File: src/rtl/power_ramp_ctrl.sv
// power_ramp_ctrl: steps a thermometer enable mask over NUM_GROUPS load groups toward a
// commanded level, one group per STEP_CYCLES clocks, to bound supply di/dt.
// Optional feature: define POWER_RAMP_ABORT_EN to add the cmd_abort emergency all-off input.
module power_ramp_ctrl #(
  parameter int unsigned NUM_GROUPS  = 64,
  parameter int unsigned STEP_CYCLES = 1000,
  parameter int unsigned HB_DIV      = 50_000_000
) (
  input  logic                  clk_in,
  input  logic                  rst,
  input  logic                  cmd_valid,
  output logic                  cmd_ready,
  input  logic [7:0]            cmd_target,
`ifdef POWER_RAMP_ABORT_EN
  input  logic                  cmd_abort,
`endif
  output logic [NUM_GROUPS-1:0] grp_en,
  output logic                  ramp_busy,
  output logic [3:0]            status_led
);

  localparam int unsigned TmrW = (STEP_CYCLES > 1) ? $clog2(STEP_CYCLES) : 1;
  localparam int unsigned HbW  = (HB_DIV > 1) ? $clog2(HB_DIV) : 1;
  localparam logic [TmrW-1:0] TmrLoad  = TmrW'(STEP_CYCLES - 1);
  localparam logic [HbW-1:0]  HbLast   = HbW'(HB_DIV - 1);
  localparam logic [7:0]      LevelMax = 8'(NUM_GROUPS);

  typedef enum logic [1:0] {StIdle, StUp, StDown} state_e;

  state_e          state_q;
  logic [7:0]      level_q;
  logic [7:0]      target_q;
  logic [TmrW-1:0] tmr_q;
  logic [HbW-1:0]  hb_cnt_q;
  logic            hb_q;
  logic            lvl_nz_q;
  logic            lvl_full_q;

  logic            abort;
  logic [7:0]      cmd_clamped;
  logic [7:0]      level_step;

`ifdef POWER_RAMP_ABORT_EN
  assign abort = cmd_abort;
`else
  assign abort = 1'b0;
`endif

  // Thermometer mask: bit i set iff lvl > i.
  function automatic logic [NUM_GROUPS-1:0] therm(input logic [7:0] lvl);
    therm = '0;
    for (int i = 0; i < int'(NUM_GROUPS); i++) begin
      therm[i] = (int'(lvl) > i);
    end
  endfunction

  // Clamp the request and form the candidate next level for the current direction.
  always_comb begin
    cmd_clamped = (cmd_target > LevelMax) ? LevelMax : cmd_target;
    level_step  = (state_q == StUp) ? level_q + 8'd1 : level_q - 8'd1;
  end

  // Ramp FSM; every output is updated on the same edge as the level it reflects.
  always_ff @(posedge clk_in) begin
    if (rst || abort) begin
      state_q    <= StIdle;
      level_q    <= 8'd0;
      target_q   <= 8'd0;
      tmr_q      <= '0;
      grp_en     <= '0;
      ramp_busy  <= 1'b0;
      cmd_ready  <= 1'b1;
      lvl_nz_q   <= 1'b0;
      lvl_full_q <= 1'b0;
    end else begin
      unique case (state_q)
        StIdle: begin
          if (cmd_valid) begin
            target_q <= cmd_clamped;
            // Equal target is accepted but leaves every output untouched.
            if (cmd_clamped != level_q) begin
              state_q   <= (cmd_clamped > level_q) ? StUp : StDown;
              tmr_q     <= TmrLoad;
              ramp_busy <= 1'b1;
              cmd_ready <= 1'b0;
            end
          end
        end
        StUp, StDown: begin
          if (tmr_q == '0) begin
            // Direction is only chosen toward a target inside 0..NUM_GROUPS, so no wrap.
            level_q    <= level_step;
            grp_en     <= therm(level_step);
            lvl_nz_q   <= (level_step != 8'd0);
            lvl_full_q <= (level_step == LevelMax);
            if (level_step == target_q) begin
              state_q   <= StIdle;
              tmr_q     <= '0;
              ramp_busy <= 1'b0;
              cmd_ready <= 1'b1;
            end else begin
              tmr_q <= TmrLoad;
            end
          end else begin
            tmr_q <= tmr_q - TmrW'(1);
          end
        end
        default: begin
          state_q <= StIdle;
        end
      endcase
    end
  end

  // Free-running heartbeat divider; abort leaves it running.
  always_ff @(posedge clk_in) begin
    if (rst) begin
      hb_cnt_q <= '0;
      hb_q     <= 1'b0;
    end else if (hb_cnt_q == HbLast) begin
      hb_cnt_q <= '0;
      hb_q     <= ~hb_q;
    end else begin
      hb_cnt_q <= hb_cnt_q + HbW'(1);
    end
  end

  assign status_led = {lvl_nz_q, lvl_full_q, ramp_busy, hb_q};

endmodule
File: config.mk
export PLATFORM = asap7
export DESIGN_NAME = power_ramp_ctrl
export DESIGN_NICKNAME = d
export VERILOG_FILES = /design/src/rtl/power_ramp_ctrl.sv
export SDC_FILE = /design/constraint.sdc
export NUM_CORES = 1
export LEC_CHECK = 0
export BUFFER_PORTS_ARGS = -buffer_cell BUFx2_ASAP7_75t_R
export CORE_MARGIN = 1.2
export CORE_UTILIZATION = 45
export CORNER = TC
export CTS_CLUSTER_DIAMETER = 20
export CTS_CLUSTER_SIZE = 40
export DETAILED_ROUTE_END_ITERATION = 16
export PLACE_DENSITY_LB_ADDON = 0.15
export SLEW_MARGIN = 20
export SYNTH_ARGS = -nofsm -noshare
export SYNTH_HDL_FRONTEND = slang
export SYNTH_SLANG_ARGS = --single-unit
File: constraint.sdc
# times in ps, capacitances in fF
create_clock -name clk_in -period 525 [get_ports clk_in]
set_input_delay 26.25 -clock clk_in [delete_from_list [all_inputs] [get_ports clk_in]]
set_output_delay 26.25 -clock clk_in [all_outputs]
set_load 10 [all_outputs]
==> impl_results.md, run 1 <==
* Worst reg2reg path depth at 8
* CP Launch Type: flop
* Sequential power share at 0.368
* Area delta synth->final at 12.6%
* Total Neg Setup Slack at 0 ps
* Simple-Gate Fraction of Synth Area at 0.213
* Tot Pwr at 0.000901 W
* Initial drt markers at 120
* Routed wire length at 1990 microns
* Maximum net fanout on the critical path at 5
* Vias/cell at 7.41
* DP HPWL at 1430 microns
* CP endpoint kind: flop
* Post-synthesis cell count at 721
* Initial core utilization at 0.462
* Worst R2R Start: hb_cnt_q[0]$_SDFF_PP0_
* Adder and majority gate portion of the synthesized area at 0.00221
* Unrepaired setup endpoints after global routing: false
* Xor/xnor share of the synthesized area at 0.0521
* Final hold slack at 13.7 ps
* Commonest non-fill, non-tap cell in the layout: DFFHQNx1
* Row Count at 52
* Yosys cell types at 29
* Clock sink count at 121
* Final nets at 802
* Root Buffer: BUFx4
* Ant diodes at 0
* Total GRT Usage at 0.0860
* Final Skew at 5.74 ps
* Die H at 16.7 microns
* Vias in the first global route at 6309
* Remaining Overflow, GRT at 0
* Die ar. at 280 sq um
* Drt drc at 0
* CTS tree: done
* R2R Path End: hb_cnt_q[25]$_SDFF_PP0_
* Post-synthesis cell area at 92.4 sq um
* Max cap viols at 0
* Clk pwr share at 0.317
* Share of the synthesized area in the top cell type at 0.382
* Share of cells above drive strength 1 at 0.361
* Worst relative slew slack at 0.463
* Commonest cells after routing, fill and taps aside: DFFHQNx1, INVx1, BUFx2
* Req. time, crit path at 594 ps
* Worst vdd ir at 2970 uV
* Top_reg_cell synth: DFFHQNx1
* Routed len/inst at 2.20 microns
* Final hold violation count at 0
* Crit share post-route at 0.939
* PD cells at 8660 nW/um^2
* Post-CTS Resized at 0
* Number of routed nets with antenna violations at 0
* Setup Buffers After CTS at 0
* Chip Width at 16.7 microns
* Pint at 0.000593 W
* Buffers on Ports at 80
* Largest family of logic cells by synthesized area: compound AO/OA/AOI/OAI gates
* Leak Pwr at 99.9 nW
* Number of CTS-inserted buffers at 17
* Cell taking the most area after synthesis: DFFHQNx1
* CP arrival at 562 ps
* Synth Net Count at 733
* Reg2Reg Setup Slack at 32 ps
* Compound-Gate Fraction of Synth Area at 0.263
* Hold path depth at 4
* WS Path Type: reg -> reg
* Leading post-synthesis cells by cell area: DFFHQNx1, OA211x2, INVx1
* Seq cells post-synth at 121
* CTS Buffer Depth at 2
* Status: finished, final reports clean
* Worst Hold Path EP: target_q[3]$_SDFFE_PP0P_
* Detailed-route via count at 6696
* Final Max Tran Viols at 0
* Syn Area/Cell at 0.128 sq um
* Synth warn at 1
* Core ar. at 200 sq um
* First-pass GRT wire length at 3150 microns
* Share of power burned in combinational logic at 0.315
* Sw Pwr at 0.000308 W
* Post-cts hold buffer count at 7
* Core Util, Final at 0.520
* Post-synth ARST share at 0
* Tmin final at 493 ps
* Tightest Hold Check Type: in -> reg
* GPL Wtd Cong at 0.549
* Sw Share at 0.342
* Worst Min Path Start: cmd_target[3]
* Filler cells at 1064
* Worst-Skew Late Latency at 85 ps
* Ports at 81
* Sequential fraction of the synthesis area at 0.382
* Final Setup Violations at 0
* Worst-margin pin slew at 172 ps
* Worst setup margin at 32.2 ps
* Largest net degree at the start of global routing at 39
* CTS clk-pin slew, worst paths at 15 ps
* DR pass1 iterations at 5
* CTS H-tree depth at 4
* Post-Place Worst Slack at 32.4 ps
* Max Fclk at 2030 MHz
[routing by layer]
layer  wire [microns]  vias to the layer above  track usage
M2                814                     3662        0.199
M7                  0                        -            0
M4                144                       68       0.0255
M5                 51                        0       0.0204
M6                  0                        0            0
M3                979                      355        0.173
M1                  -                     2611            -
[worst max-delay path, cell delays in order (launching register included)]
cell	delay, ps
DFFHQNx1	66
OR5x1	69
OR5x1	67
OR5x1	65
OR3x1	49
OR4x1	58
OR4x1	48
XOR2x2	36
AND2x2	19
[power groups by stage]
| stage | Sequential (W) | Clock (W) | Combinational [W] |
|---|---|---|---|
| CTS | 0.000331 | 0.000288 | 0.000283 |
| finish | 0.000331 | 0.000286 | 0.000284 |
| global placement | 0.000339 | 0 | 0.000280 |
| floorplan | 0.000333 | 0 | 0.000249 |
| detailed placement | 0.000339 | 0 | 0.000281 |
| global route | 0.000332 | 0.000298 | 0.000294 |
[registers in the layout, indices dropped and copies added, names as in the netlist]
| signal | count |
|---|---|
| target_q | 7 |
| cmd_ready | 1 |
| state_q | 2 |
| level_q | 8 |
| grp_en | 64 |
| tmr_q | 10 |
| ramp_busy | 1 |
| hb_cnt_q | 26 |
| lvl_full_q | 1 |
| hb_q | 1 |
[worst max-delay path by stage]
stage | from | endpoint | slack [ps] | cells after the start
2_1_floorplan | state_q[0]$_SDFFE_PP0P_ | cmd_ready$_SDFFE_PP1P_ | 32 | 13
6_report | hb_cnt_q[0]$_SDFF_PP0_ | hb_cnt_q[25]$_SDFF_PP0_ | 32 | 8
3_5_place_dp | hb_cnt_q[0]$_SDFF_PP0_ | hb_cnt_q[25]$_SDFF_PP0_ | 32 | 8
3_3_place_gp | hb_cnt_q[0]$_SDFF_PP0_ | hb_cnt_q[25]$_SDFF_PP0_ | 41 | 8
5_1_grt | hb_cnt_q[0]$_SDFF_PP0_ | hb_cnt_q[25]$_SDFF_PP0_ | 22 | 8
4_1_cts | hb_cnt_q[0]$_SDFF_PP0_ | hb_cnt_q[25]$_SDFF_PP0_ | 33 | 8
[synth_stat cells, drive strengths merged (5+ instances only)]
master	number
BUF	52
AOI211	20
INV	99
AO32	5
AO21	44
AND3	45
DFFHQN	121
AO221	5
OR4	12
AND4	14
OAI21	13
OA22	12
OR3	23
AOI221	8
AOI21	30
OA211	41
OR5	5
XOR2	13
OA21	18
XNOR2	17
OR2	19
AND2	37
NOR2	18
NAND2	42
[cell families (layout without fill, tap and decap cells)]
kind of cell | after synthesis | count (layout)
and+or+nand+nor | 218 | 218
AOI/OAI and AO/OA | 200 | 200
buffers and inverters | 151 | 230
DFF | 121 | 121
xor gates and xnor gates | 30 | 30
adders and majority gates | 1 | 1
[metrics by stage]
stage,cell area (sq um),cells
CTS,104,902
finish,104,904
global route,104,904
global placement,98.6,866
detailed placement,98.6,866
floorplan,92.4,721
[layout make-up]
type,count,area [sq um],share of cell area
Sequential cell,121,35.3,0.339
Clock buffer,24,4.40,0.0423
Inverter,99,4.33,0.0416
Tap cell,104,3.03,0.0291
Multi-Input combinational cell,449,49.0,0.471
Clock inverter,5,0.408,0.00392
Timing Repair Buffer,102,7.63,0.0732
Power figures use the tool's default switching activity.
==> inputs of run 2 (changes only) <==
CELL_PAD_IN_SITES_DETAIL_PLACEMENT = 0   (was not set)
CELL_PAD_IN_SITES_GLOBAL_PLACEMENT = 1   (was not set)
CORE_MARGIN = 1   (was 1.2)
==> impl_results.md, run 2 (synthesis results as in run 1) <==
* Status: finished, final reports clean
* Root Buffer: BUFx4
* Chip Width at 16.3 microns (-2.4%)
* CTS Buffer Depth at 2 (unchanged)
* PD cells at 8540 nW/um^2 (-1.3%)
* Vias in the first global route at 6280 (-0.46%)
* DR pass1 iterations at 4 (-1)
* DP HPWL at 1420 microns (-0.99%)
* Tightest Hold Check Type: in -> reg
* CTS H-tree depth at 4 (unchanged)
* Core ar. at 200 sq um (unchanged)
* Ant diodes at 0 (unchanged)
* CP top delay family: simple AND/OR/NAND/NOR gates
* Largest Register: grp_en
* Core Util, Final at 0.521 (+0.00131)
* Final Max Tran Viols at 0 (unchanged)
* Share of cells above drive strength 1 at 0.364 (+0.00318)
* Worst relative slew slack at 0.388 (-0.0744)
* Worst Min Path Start: rst
* Buffers on Ports at 80 (unchanged)
* Worst Hold Path EP: hb_cnt_q[6]$_SDFF_PP0_
* Req. time, crit path at 593 ps (about the same)
* Fin area at 104 sq um (+0.25%)
* CTS clk-pin slew, worst paths at 15 ps (about the same)
* Row Count at 52 (unchanged)
* Bufs and invs on worst path at 0 (unchanged)
* Final hold violation count at 0 (unchanged)
* R2R Path End: hb_cnt_q[25]$_SDFF_PP0_
* GPL Wtd Cong at 0.543 (-1.1%)
* Non-filler cells, final at 908 (+0.44%)
* Vias/cell at 7.29 (-1.6%)
* Max Fclk at 2030 MHz (-0.15%)
* Total GRT Usage at 0.0912 (+0.00522)
* Placed Area at 98.7 sq um (about the same)
* Worst-Skew Late Latency at 83 ps (-2 ps)
* WS Path Type: reg -> reg
* Worst vdd ir at 2100 uV (-29%)
* CP endpoint kind: flop
* Die ar. at 267 sq um (-4.7%)
* Crit-path cells: OR5x1 > OR5x1 > OR5x1 > OR3x1 > OR4x1 > OR4x1 > XOR2x2 > AND2x2
* Post-CTS Resized at 0 (unchanged)
* Routed len/inst at 2.19 microns (-0.49%)
* Remaining Overflow, GRT at 0 (unchanged)
* Unrepaired setup endpoints after global routing: false
* Commonest non-fill, non-tap cell in the layout: DFFHQNx1
* Clock sink count at 121 (unchanged)
* CP arrival at 562 ps (about the same)
* Crit share post-route at 0.940 (+0.00142)
* Leak Pwr at 100 nW (+0.32%)
* Number of routed nets with antenna violations at 0 (unchanged)
* Initial core utilization at 0.462 (unchanged)
* Worst R2R Start: hb_cnt_q[0]$_SDFF_PP0_
* Final Setup Violations at 0 (unchanged)
* Dpl cells at 866 (unchanged)
* Tmin final at 494 ps (+0.745 ps)
* Final nets at 805 (+0.37%)
* Largest net degree at the start of global routing at 67 (+72%)
* Number of CTS-inserted buffers at 17 (unchanged)
* Worst reg2reg path depth at 8 (unchanged)
* Detailed-route via count at 6621 (-1.1%)
* CP Launch Type: flop
* Drt drc at 0 (unchanged)
* Initial drt markers at 232 (+93%)
* CP max stage cell: OR5x1
* Commonest cells after routing, fill and taps aside: DFFHQNx1, INVx1, BUFx2
* Final Skew at 5.14 ps (-0.600 ps)
* Maximum net fanout on the critical path at 5 (unchanged)
* Hold path depth at 4 (unchanged)
* Tot Pwr at 0.000892 W (-1.1%)
* Area delta synth->final at 12.9%
* Largest registers: grp_en x64, hb_cnt_q x26, tmr_q x10
* Ports at 81 (unchanged)
* CTS tree: done
* Routed wire length at 1990 microns (about the same)
* Reg2Reg Setup Slack at 31 ps (about the same)
* Largest register FFs at 64 (unchanged)
* Worst-margin pin slew at 196 ps (+23.8 ps)
* Max cap viols at 0 (unchanged)
* Most frequent CP cell: OR5x1
* Die H at 16.3 microns (-2.4%)
* Critical Path Max Stage Delay at 69 ps (about the same)
* Total Neg Setup Slack at 0 ps (unchanged)
* First-pass GRT wire length at 3130 microns (-0.57%)
[run 2: worst max-delay path by stage]
stage | start | endpoint | slack, ps | depth (start not counted)
after global routing | state_q[0]$_SDFFE_PP0P_ | grp_en[2]$_SDFFE_PP0P_ | 23 | 11
after CTS | hb_cnt_q[0]$_SDFF_PP0_ | hb_cnt_q[25]$_SDFF_PP0_ | 35 | 8
final | hb_cnt_q[0]$_SDFF_PP0_ | hb_cnt_q[25]$_SDFF_PP0_ | 31 | 8
after detailed placement | hb_cnt_q[0]$_SDFF_PP0_ | hb_cnt_q[25]$_SDFF_PP0_ | 34 | 8
after global placement | hb_cnt_q[0]$_SDFF_PP0_ | hb_cnt_q[25]$_SDFF_PP0_ | 41 | 8
after floorplan | state_q[0]$_SDFFE_PP0P_ | cmd_ready$_SDFFE_PP1P_ | 32 | 13
[run 2: repair_timing]
| action | 4_1_cts | 5_1_grt |
|---|---|---|
| hold buffers | 7 | 3 |
| endpoints found under the hold margin | 7 | 6 |
| setup buffers | 0 | 0 |
[run 2: worst reg2reg max path, delay by kind of cell, from the launching register on]
family,cells,stage delay [ps]
XOR/XNOR,1,36
flip-flops,1,68
AND/OR/NAND/NOR,7,375
[run 2: metal layers]
metal	up-vias	track usage	wire, microns
M6	0	0	0
M7	-	0	0
M5	0	0.0231	50
M1	2618	-	-
M3	286	0.182	966
M2	3656	0.212	841
M4	61	0.0256	130
[run 2: power by group]
group          internal (W)  switching [W]
clock              0.000163       0.000113
combinational      0.000108       0.000176
sequential         0.000313      0.0000186
[run 2: layout make-up]
type                            count  area [sq um]
Clock inverter                      6         0.467
Tap cell                          104          3.03
Inverter                           99          4.33
Sequential cell                   121          35.3
Fill cell                        1069          95.8
Clock buffer                       24          4.18
Multi-Input combinational cell    449          49.0
Timing Repair Buffer              105          8.05
[run 2: stage by stage]
step           hold slack, ps  worst slack [ps]
2_1_floorplan            45.6              32.3
3_3_place_gp             58.5              40.9
3_5_place_dp             57.8              33.7
4_1_cts                 0.188              35.2
5_1_grt                  6.84              22.7
6_report                 6.65              31.4
==> inputs of run 3 (changes only) <==
CORE_MARGIN = 3   (was 1)
CTS_CLUSTER_DIAMETER = 5   (was 20)
==> impl_results.md, run 3 (synthesis results as in run 1) <==
* Crit-path cells: OR5x1 > OR5x1 > OR5x1 > OR3x1 > OR4x1 > OR4x1 > XOR2x2 > AND2x2
* CTS Buffer Depth at 2 (unchanged)
* Final Setup Violations at 0 (unchanged)
* Total Neg Setup Slack at 0 ps (unchanged)
* Final hold slack at 2.89 ps (-3.76 ps)
* CTS tree: done
* M3 GRT Util at 0.123 (-0.0590)
* CP endpoint kind: flop
* Number of CTS-inserted buffers at 17 (unchanged)
* Vias/cell at 7.38 (+1.2%)
* Fin area at 107 sq um (+2.5%)
* Commonest cells after routing, fill and taps aside: DFFHQNx1, INVx1, BUFx2
* Ports at 81 (unchanged)
* Placed Area at 98.7 sq um (unchanged)
* Routed wire length at 2190 microns (+10%)
* Worst-margin pin slew at 214 ps (+18.1 ps)
* Core ar. at 200 sq um (unchanged)
* GR peak layer: M2
* Worst vdd ir at 2710 uV (+29%)
* GPL Wtd Cong at 0.537 (-1.2%)
* PD cells at 9240 nW/um^2 (+8.2%)
* Largest registers: grp_en x64, hb_cnt_q x26, tmr_q x10
* CP Launch Type: flop
* Commonest non-fill, non-tap cell in the layout: DFFHQNx1
* Buffers on Ports at 80 (unchanged)
* Grt M4 use at 0.0217 (-0.00394)
* Ant diodes at 0 (unchanged)
* Worst-Skew Late Latency at 85 ps (+2 ps)
* CP max stage cell: OR5x1
* Max cap viols at 0 (unchanged)
* First-pass GRT wire length at 3330 microns (+6.5%)
* Remaining Overflow, GRT at 0 (unchanged)
* Row Count at 52 (unchanged)
* Root Buffer: BUFx4
* Total GRT Usage at 0.0628 (-0.0284)
* Initial drt markers at 125 (-46%)
* CTS H-tree depth at 4 (unchanged)
* M2 usage at 0.143 (-0.0692)
* Leak Pwr at 103 nW (+3.1%)
* Unrepaired setup endpoints after global routing: false
* CTS clk-pin slew, worst paths at 16 ps (about the same)
* Largest Register: grp_en
* Final Skew at 6.52 ps (+1.38 ps)
* Req. time, crit path at 595 ps (about the same)
* Largest net degree at the start of global routing at 68 (+1.5%)
* Largest register FFs at 64 (unchanged)
* Maximum net fanout on the critical path at 5 (unchanged)
* Die H at 20.3 microns (+24%)
* Critical Path Max Stage Delay at 68 ps (about the same)
* Number of routed nets with antenna violations at 0 (unchanged)
* Initial core utilization at 0.462 (unchanged)
* Max Fclk at 2040 MHz (+0.92%)
* Status: finished, final reports clean
* Share of cells above drive strength 1 at 0.365 (+0.000790)
* Final Max Tran Viols at 0 (unchanged)
* Bufs and invs on worst path at 0 (unchanged)
* Worst relative slew slack at 0.332 (-0.0567)
* CP top delay family: simple AND/OR/NAND/NOR gates
* Area delta synth->final at 15.7%
* Tightest Hold Check Type: in -> reg
* Most frequent CP cell: OR5x1
* DP HPWL at 1590 microns (+12%)
* Chip Width at 20.3 microns (+24%)
* Final nets at 804 (-0.12%)
* Setup Buffers After CTS at 0 (unchanged)
* Clock sink count at 121 (unchanged)
* Dpl cells at 866 (unchanged)
* Routed len/inst at 2.41 microns (+10%)
* Detailed-route via count at 6708 (+1.3%)
* Vias in the first global route at 6117 (-2.6%)
* CP arrival at 559 ps (-3 ps)
* Tot Pwr at 0.000989 W (+11%)
* Tmin final at 489 ps (-4.48 ps)
* Crit share post-route at 0.932 (-0.00854)
* DR pass1 iterations at 4 (unchanged)
* Non-filler cells, final at 909 (+0.11%)
* WS Path Type: reg -> reg
* Final hold violation count at 0 (unchanged)
* Drt drc at 0 (unchanged)
* Die ar. at 413 sq um (+55%)
-- run 3: cell types whose count changed in the layout (fill, tap and decap cells not counted), sizes merged --
| cell | previous run | this run |
|---|---|---|
| CKINVDC | 0 | 4 |
| BUF | 129 | 127 |
| INV | 105 | 104 |
-- run 3: routing by layer --
| layer | routed length (microns) | share of wire |
|---|---|---|
| M7 | 0 | 0 |
| M5 | 64 | 0.029 |
| M4 | 183 | 0.084 |
| M2 | 900 | 0.41 |
| M6 | 0 | 0 |
| M3 | 1040 | 0.48 |
-- run 3: layout make-up --
cell class,instances,area [sq um]
Fill cell,1029,93.2
Multi-Input combinational cell,449,49.0
Sequential cell,121,35.3
Timing Repair Buffer,104,7.98
Clock buffer,23,5.53
Inverter,99,4.33
Tap cell,104,3.03
Clock inverter,9,1.79
-- run 3: stage by stage --
stage	worst slack (ps)	util
3_5_place_dp	37.0	0.493
4_1_cts	38.7	0.533
5_1_grt	17.8	0.534
2_1_floorplan	32.3	-
6_report	35.9	0.534
3_3_place_gp	41.2	0.493
-- run 3: worst reg2reg max path, stage by stage (launching register included) --
cell and delay (ps):
DFFHQNx1 67, OR5x1 69, OR5x1 67, OR5x1 65, OR3x1 48, OR4x1 57, OR4x1 48, XOR2x2 36
AND2x2 19
-- run 3: path summary, 6_finish.rpt --
check,start,end,slack (ps),depth (start not counted)
worst max-delay path,hb_cnt_q[0]$_SDFF_PP0_,hb_cnt_q[25]$_SDFF_PP0_,36,8
worst min register to register,grp_en[57]$_SDFFE_PP0P_,grp_en[57]$_SDFFE_PP0P_,58,1
worst max register to register,hb_cnt_q[0]$_SDFF_PP0_,hb_cnt_q[25]$_SDFF_PP0_,36,8
worst min-delay path,rst,tmr_q[3]$_SDFFE_PP0P_,3,3
-- run 3: power breakdown --
| part | switching (W) | internal, W |
|---|---|---|
| Sequential | 0.0000185 | 0.000312 |
| Clock | 0.000136 | 0.000236 |
| Combinational | 0.000179 | 0.000108 |
-- run 3: what timing repair did --
item                                    in CTS  in global routing
hold buffers                                 8                  1
hold endpoints to repair                     7                  1
endpoints found under the setup margin       0                  0
resized for setup                            0                  0
